File: config.mk
export PLATFORM = asap7
export DESIGN_NAME = spi_peripheral_rx
export DESIGN_NICKNAME = d
export VERILOG_FILES = /design/src/rtl/spi_peripheral_rx.sv
export SDC_FILE = /design/constraint.sdc
export NUM_CORES = 1
export LEC_CHECK = 0
export ABC_AREA = 1
export ABC_CLOCK_PERIOD_IN_PS = 290
export BUFFER_PORTS_ARGS = -buffer_cell BUFx3_ASAP7_75t_R
export CAP_MARGIN = 20
export CORE_MARGIN = 2.5
export CORE_UTILIZATION = 64
export CORNER = BC
export CTS_BUF_LIST = BUFx2_ASAP7_75t_R BUFx4_ASAP7_75t_R BUFx8_ASAP7_75t_R
export CTS_CLUSTER_SIZE = 40
export DETAILED_ROUTE_END_ITERATION = 8
export HOLD_SLACK_MARGIN = 5.0
export PLACE_DENSITY = 0.88
export SYNTH_ARGS = -nofsm -noshare
export SYNTH_HDL_FRONTEND = slang
export SYNTH_SLANG_ARGS = --single-unit
export TNS_END_PERCENT = 50
File: constraint.sdc
# times in ps, capacitances in fF
create_clock -name clk_i -period 290 [get_ports clk_i]
set_clock_uncertainty 10 [all_clocks]
set_input_delay 43.5 -clock clk_i [delete_from_list [all_inputs] [get_ports clk_i]]
set_output_delay 43.5 -clock clk_i [all_outputs]
set_load 0.5 [all_outputs]
File: src/rtl/spi_peripheral_rx.sv
// SPI mode-0 responder: synchronises SCLK/CS_n/MOSI into clk_i, deserialises MOSI into
// DATA_W-bit words and serialises parallel TX words onto MISO, MSB first.
module spi_peripheral_rx #(
    parameter int DATA_W      = 8,
    parameter int SYNC_STAGES = 2,
    parameter int CNT_W       = 10
) (
    input  logic              clk_i,
    input  logic              rst_ni,
    input  logic              sclk_i,
    input  logic              cs_n_i,
    input  logic              mosi_i,
    output logic              miso_o,
    output logic              miso_oe_o,
    input  logic [DATA_W-1:0] tx_data_i,
    input  logic              tx_valid_i,
    output logic              tx_ready_o,
    output logic [DATA_W-1:0] rx_data_o,
    output logic              rx_valid_o,
    input  logic              rx_ack_i,
    output logic              rx_overrun_o,
    output logic              tx_underrun_o,
    output logic              frame_err_o,
    output logic [CNT_W-1:0]  word_count_o,
    input  logic              clear_i
);

    localparam int BW = (DATA_W > 2) ? $clog2(DATA_W) : 1;
    localparam logic [BW-1:0] LAST_BIT = BW'(DATA_W - 1);

    typedef enum logic {IDLE = 1'b0, ACTIVE = 1'b1} state_t;
    state_t state_q, state_d;

    logic [SYNC_STAGES-1:0] sclk_sync, cs_sync, mosi_sync, fill;
    logic sclk_s, cs_s, mosi_s, filled;
    logic sclk_d, cs_d;
    logic sclk_rise_q, sclk_fall_q, cs_fall_q, cs_rise_q, mosi_q;
    logic armed, word_done;
    logic [BW-1:0] bit_cnt;
    logic [DATA_W-1:0] rx_shift, tx_shift, rx_next;
    logic start, stop, rise_act, fall_act, word_cmpl, load;

    assign sclk_s = sclk_sync[SYNC_STAGES-1];
    assign cs_s   = cs_sync[SYNC_STAGES-1];
    assign mosi_s = mosi_sync[SYNC_STAGES-1];
    // The CS chain resets to 1, so its output only reflects the pin once the chain has filled.
    assign filled = fill[SYNC_STAGES-1];

    always_ff @(posedge clk_i or negedge rst_ni) begin
        if (!rst_ni) begin
            sclk_sync   <= '0;
            cs_sync     <= '1;
            mosi_sync   <= '0;
            fill        <= '0;
            sclk_d      <= 1'b0;
            cs_d        <= 1'b1;
            sclk_rise_q <= 1'b0;
            sclk_fall_q <= 1'b0;
            cs_fall_q   <= 1'b0;
            cs_rise_q   <= 1'b0;
            mosi_q      <= 1'b0;
        end else begin
            sclk_sync   <= {sclk_sync[SYNC_STAGES-2:0], sclk_i};
            cs_sync     <= {cs_sync[SYNC_STAGES-2:0], cs_n_i};
            mosi_sync   <= {mosi_sync[SYNC_STAGES-2:0], mosi_i};
            fill        <= {fill[SYNC_STAGES-2:0], 1'b1};
            sclk_d      <= sclk_s;
            cs_d        <= cs_s;
            sclk_rise_q <= sclk_s & ~sclk_d;
            sclk_fall_q <= ~sclk_s & sclk_d;
            cs_fall_q   <= cs_d & ~cs_s;
            cs_rise_q   <= ~cs_d & cs_s;
            mosi_q      <= mosi_s;
        end
    end

    always_ff @(posedge clk_i or negedge rst_ni) begin
        if (!rst_ni) state_q <= IDLE;
        else         state_q <= state_d;
    end

    always_comb begin
        state_d = state_q;
        start   = 1'b0;
        stop    = 1'b0;
        case (state_q)
            IDLE: begin
                if (cs_fall_q && armed) begin
                    state_d = ACTIVE;
                    start   = 1'b1;
                end
            end
            ACTIVE: begin
                if (cs_rise_q) begin
                    state_d = IDLE;
                    stop    = 1'b1;
                end
            end
            default: state_d = IDLE;
        endcase
    end

    // A CS_n rise masks any SCLK edge detected in the same cycle.
    assign rise_act  = (state_q == ACTIVE) && !cs_rise_q && sclk_rise_q;
    assign fall_act  = (state_q == ACTIVE) && !cs_rise_q && sclk_fall_q;
    assign word_cmpl = rise_act && (bit_cnt == LAST_BIT);
    assign load      = start || (fall_act && (bit_cnt == '0) && word_done);
    assign rx_next   = {rx_shift[DATA_W-2:0], mosi_q};

    // Handshakes: tx_ready_o pulses for one cycle when tx_data_i is taken (only if tx_valid_i);
    // rx_valid_o holds until rx_ack_i, and an ack coinciding with a new word keeps it set.
    always_ff @(posedge clk_i or negedge rst_ni) begin
        if (!rst_ni) begin
            armed         <= 1'b0;
            word_done     <= 1'b0;
            bit_cnt       <= '0;
            rx_shift      <= '0;
            tx_shift      <= '0;
            tx_ready_o    <= 1'b0;
            rx_data_o     <= '0;
            rx_valid_o    <= 1'b0;
            rx_overrun_o  <= 1'b0;
            tx_underrun_o <= 1'b0;
            frame_err_o   <= 1'b0;
            word_count_o  <= '0;
        end else begin
            tx_ready_o <= 1'b0;

            if (start)                armed <= 1'b0;
            else if (filled && cs_s)  armed <= 1'b1;

            if (start || stop) begin
                bit_cnt   <= '0;
                word_done <= 1'b0;
            end else if (rise_act) begin
                rx_shift <= rx_next;
                if (bit_cnt == LAST_BIT) begin
                    bit_cnt   <= '0;
                    word_done <= 1'b1;
                end else begin
                    bit_cnt <= bit_cnt + 1'b1;
                end
            end else if (load) begin
                word_done <= 1'b0;
            end

            if (load) begin
                tx_shift   <= tx_valid_i ? tx_data_i : '0;
                tx_ready_o <= tx_valid_i;
            end else if (fall_act && (bit_cnt != '0)) begin
                tx_shift <= {tx_shift[DATA_W-2:0], 1'b0};
            end

            if (word_cmpl)     rx_data_o <= rx_next;

            if (word_cmpl)     rx_valid_o <= 1'b1;
            else if (rx_ack_i) rx_valid_o <= 1'b0;

            if (word_cmpl)     word_count_o <= word_count_o + 1'b1;
            else if (clear_i)  word_count_o <= '0;

            if (word_cmpl && rx_valid_o && !rx_ack_i) rx_overrun_o <= 1'b1;
            else if (clear_i)                         rx_overrun_o <= 1'b0;

            if (load && !tx_valid_i) tx_underrun_o <= 1'b1;
            else if (clear_i)        tx_underrun_o <= 1'b0;

            if (stop && (bit_cnt != '0)) frame_err_o <= 1'b1;
            else if (clear_i)            frame_err_o <= 1'b0;
        end
    end

    assign miso_o    = (state_q == ACTIVE) ? tx_shift[DATA_W-1] : 1'b0;
    assign miso_oe_o = (state_q == ACTIVE);

endmodule

==> metrics.md <==
| Metric | Value |
|---|---|
| Status | `complete, no violations` |
| Initial DRC Count | `43` |
| Yosys warning total | `1` |
| Hold path depth | `3` |
| Largest cells by area after synthesis | `DFFASRHQNx1, INVx1, AO21x1` |
| Hold-fix buffers, CTS | `14` |
| Post-DP HPWL | `525 um` |
| WL M4 | `67 um` |
| Post-Syn Instances | `roughly 260` |
| Cts repair resizes | `0` |
| Grt total ovfl | `0` |
| Crit-path most repeated cell | `NOR2x2` |
| Worst hold start | `cs_n_i` |
| Final setup viols | `0` |
| Number of global-route vias before repair | `2400` |
| Routed vias/inst | `5.79` |
| Chip width | `13.0 um` |
| Worst path max stage delay | `66 ps` |
| PortBufs | `40` |
| Synthesized flop and latch total | `59` |
| Arr. time, crit path | `259 ps` |
| Fillers | `258` |
| Wire length on M2 | `between 200 and 250 um` |
| Largest net degree at the start of global routing | `32` |
| Pre-antenna DRT Iters | `3` |
| Crit Path Class | `reg2reg` |
| RSZ-0062 raised after global routing | `no` |
| Sequential share of the synthesized area | `a little under three fifths` |
| Yosys top cell area share | `55.2%` |
| Via count | `2600` |
| Area growth syn-to-layout | `25.2%` |
| Max VDD drop | `3900 uV` |
| Endpoint type of the worst setup path | `flop` |
| R2r worst-path depth | `6` |
| Number of diodes | `0` |
| Fin. max-slew vios | `0` |
| Place WS | `between 50 and 60 ps` |
| Critical R2R Capture | `rx_data_o[0]$_DFFE_PN0P_` |
| Count leader, synth | `DFFASRHQNx1` |
| Final min period | `238 ps` |
| Die height | `13.0 um` |
| Final WS setup | `52.2 ps` |
| Initial core utilization | `68.0%` |
| Most frequent cells after synthesis | `DFFASRHQNx1, INVx1, AO21x1, NOR2x1, OAI21x1` |
| Num Clock Sinks | `59` |
| Antenna viol nets, final | `0` |
| Core box area | `a little under 60 um^2` |
| Setup_tns | `0 ps` |
| Flop-to-flop setup slack | `between 50 and 60 ps` |
| Worst-Skew Late Latency | `44 ps` |
| Htree depth | `3` |
| CTS clk-pin slew, worst paths | `roughly 21 ps` |
| Count of cell types in the netlist | `26` |
| Type of origin of the critical path | `flop` |
| Worst R2R Start | `miso_oe_o$_DFF_PN0_` |
| Post-route clock period utilization | `82.0%` |
| Worst hold endpoint | `cs_sync[0]$_DFF_PN1_` |
| GP Congestion | `around 0.54` |
| Final hold violations | `0` |
| Drc violations | `0` |
| Hold Path Class | `in2reg` |
| NumNets Final | `405` |
| Share of post-route cells with drive strength above 1 | `between 20% and 30%` |
| Asr flop ratio synth | `100%` |
| Worst Tran Pin Value | `around 77 ps` |
| Fin util | `85.1%` |
| Rows | `28` |
| Req. time, crit path | `about 310 ps` |
| Buffer count from post-CTS setup fixing | `0` |
| Final instance count without filler cells | `449` |
| Clk buf depth | `2` |
| Power consumption | `0.716 mW` |
| Max-cap violations | `0` |
| Pwr dens | `roughly 14000 mW/mm^2` |
| GRT Util Overall | `5.35%` |
| Cells after DPL | `approximately 410` |
| Worst Path Max Fanout | `15` |
| Critical path's slowest cell | `DFFASRHQNx1` |
| Leading area contributor after synthesis | `DFFASRHQNx1` |
| Final wirelength | `710 um` |
| Leakage | `about 23 nW` |
| Predominant post-synthesis flop cell | `DFFASRHQNx1` |
| Max-slew headroom | `75.9%` |
| Cell Area, Synth | `just over 40 um^2` |
| Die Footprint | `168 um^2` |
| Avg Cell Area, Syn | `0.155 um^2` |
| Avg WL per Cell | `roughly 1.6 um` |
| First-pass GRT wire length | `1150 um` |
| M3 wire length | `roughly 350 um` |
| Ports | `41` |
| CTS tree | `done` |
| Inserted Clock Buffers | `9` |
| Max Fclk | `~4200 MHz` |
| Root Buffer | `BUFx2` |
| Chain of cells forming the critical path | `NOR2x2 -> NAND2x2 -> NOR2x2 -> BUFx3 -> NAND2x1 -> OA21x2` |
## flip-flops by register name, summed over array words and instances (netlist names), 2 cells and up
name / count
tx_shift: 8
word_count_o: 10
rx_data_o: 8
mosi_sync: 2
fill: 2
rx_shift: 7
bit_cnt: 3
sclk_sync: 2
cs_sync: 2
## layout by cell type (no fill, tap or decap), drive strengths merged
master	n
INV	64
BUF	76
DFFASRHQN	59
OA21	2
NAND3	10
AO32	2
OAI21	12
AO21	26
OR2	1
NAND2	13
AO22	2
OAI22	2
AOI21	10
NOR3	8
AND3	6
XOR2	3
AND2	8
TIEHI	60
NOR2	29
## worst max path at each step
stage	cells after the start	start	to
global placement	6	miso_oe_o$_DFF_PN0_	rx_data_o[0]$_DFFE_PN0P_
floorplan	6	miso_oe_o$_DFF_PN0_	tx_shift[1]$_DFFE_PN0P_
finish	6	miso_oe_o$_DFF_PN0_	rx_data_o[0]$_DFFE_PN0P_
detailed placement	6	miso_oe_o$_DFF_PN0_	rx_data_o[0]$_DFFE_PN0P_
CTS	6	miso_oe_o$_DFF_PN0_	rx_data_o[0]$_DFFE_PN0P_
global route	6	miso_oe_o$_DFF_PN0_	rx_data_o[0]$_DFFE_PN0P_
## power by group
part | internal, mW | total (mW) | switching [mW]
sequential | 0.285 | 0.317 | 0.0316
combinational | 0.0795 | 0.201 | 0.121
clock | 0.0936 | 0.199 | 0.105
total | 0.459 | 0.716 | 0.258
## cell families after synthesis
kind of cell,share of synthesized area [%]
compound gates,14.4
xor+xnor,1.19
buf+inv,8.49
flops,55.2
other cells,0.108
simple gates,20.6
## cell type report
type / instances / area [um^2] / share of cell area, %
clock buffer: 13 / 1.25 / 2.47
clock inverter: 2 / 0.117 / 0.230
inverter: 62 / 2.84 / 5.61
multi-input combinational: 134 / 14.7 / 28.9
sequential: 59 / 22.4 / 44.1
tap: 56 / 1.63 / 3.22
tie: 60 / 2.62 / 5.17
timing repair buffer: 63 / 5.22 / 10.3
## stage by stage
stage,hold WS [ps],area (um^2)
6_report,8.80,50.7
5_1_grt,5.43,50.7
4_1_cts,5.15,50.3
3_5_place_dp,21.5,47.9
3_3_place_gp,21.0,47.9
2_1_floorplan,7.71,43.1
## worst max-delay path: cells and delay by family (launching register included)
kind	cells	cell delay (ps)
DFF	1	66
buffers and inverters	1	32
and+or+nand+nor	4	95
AOI/OAI and AO/OA	1	17
## routing by layer
| metal | global-route usage [%] | share of wire [%] |
|---|---|---|
| M2 | 10.9 | 34 |
| M3 | 10.6 | 50 |
| M4 | 1.79 | 9.4 |
| M5 | 2.89 | 6.5 |
| M6 | 0 | 0 |
| M7 | 0 | 0 |
(Power assumes the default switching activity.)
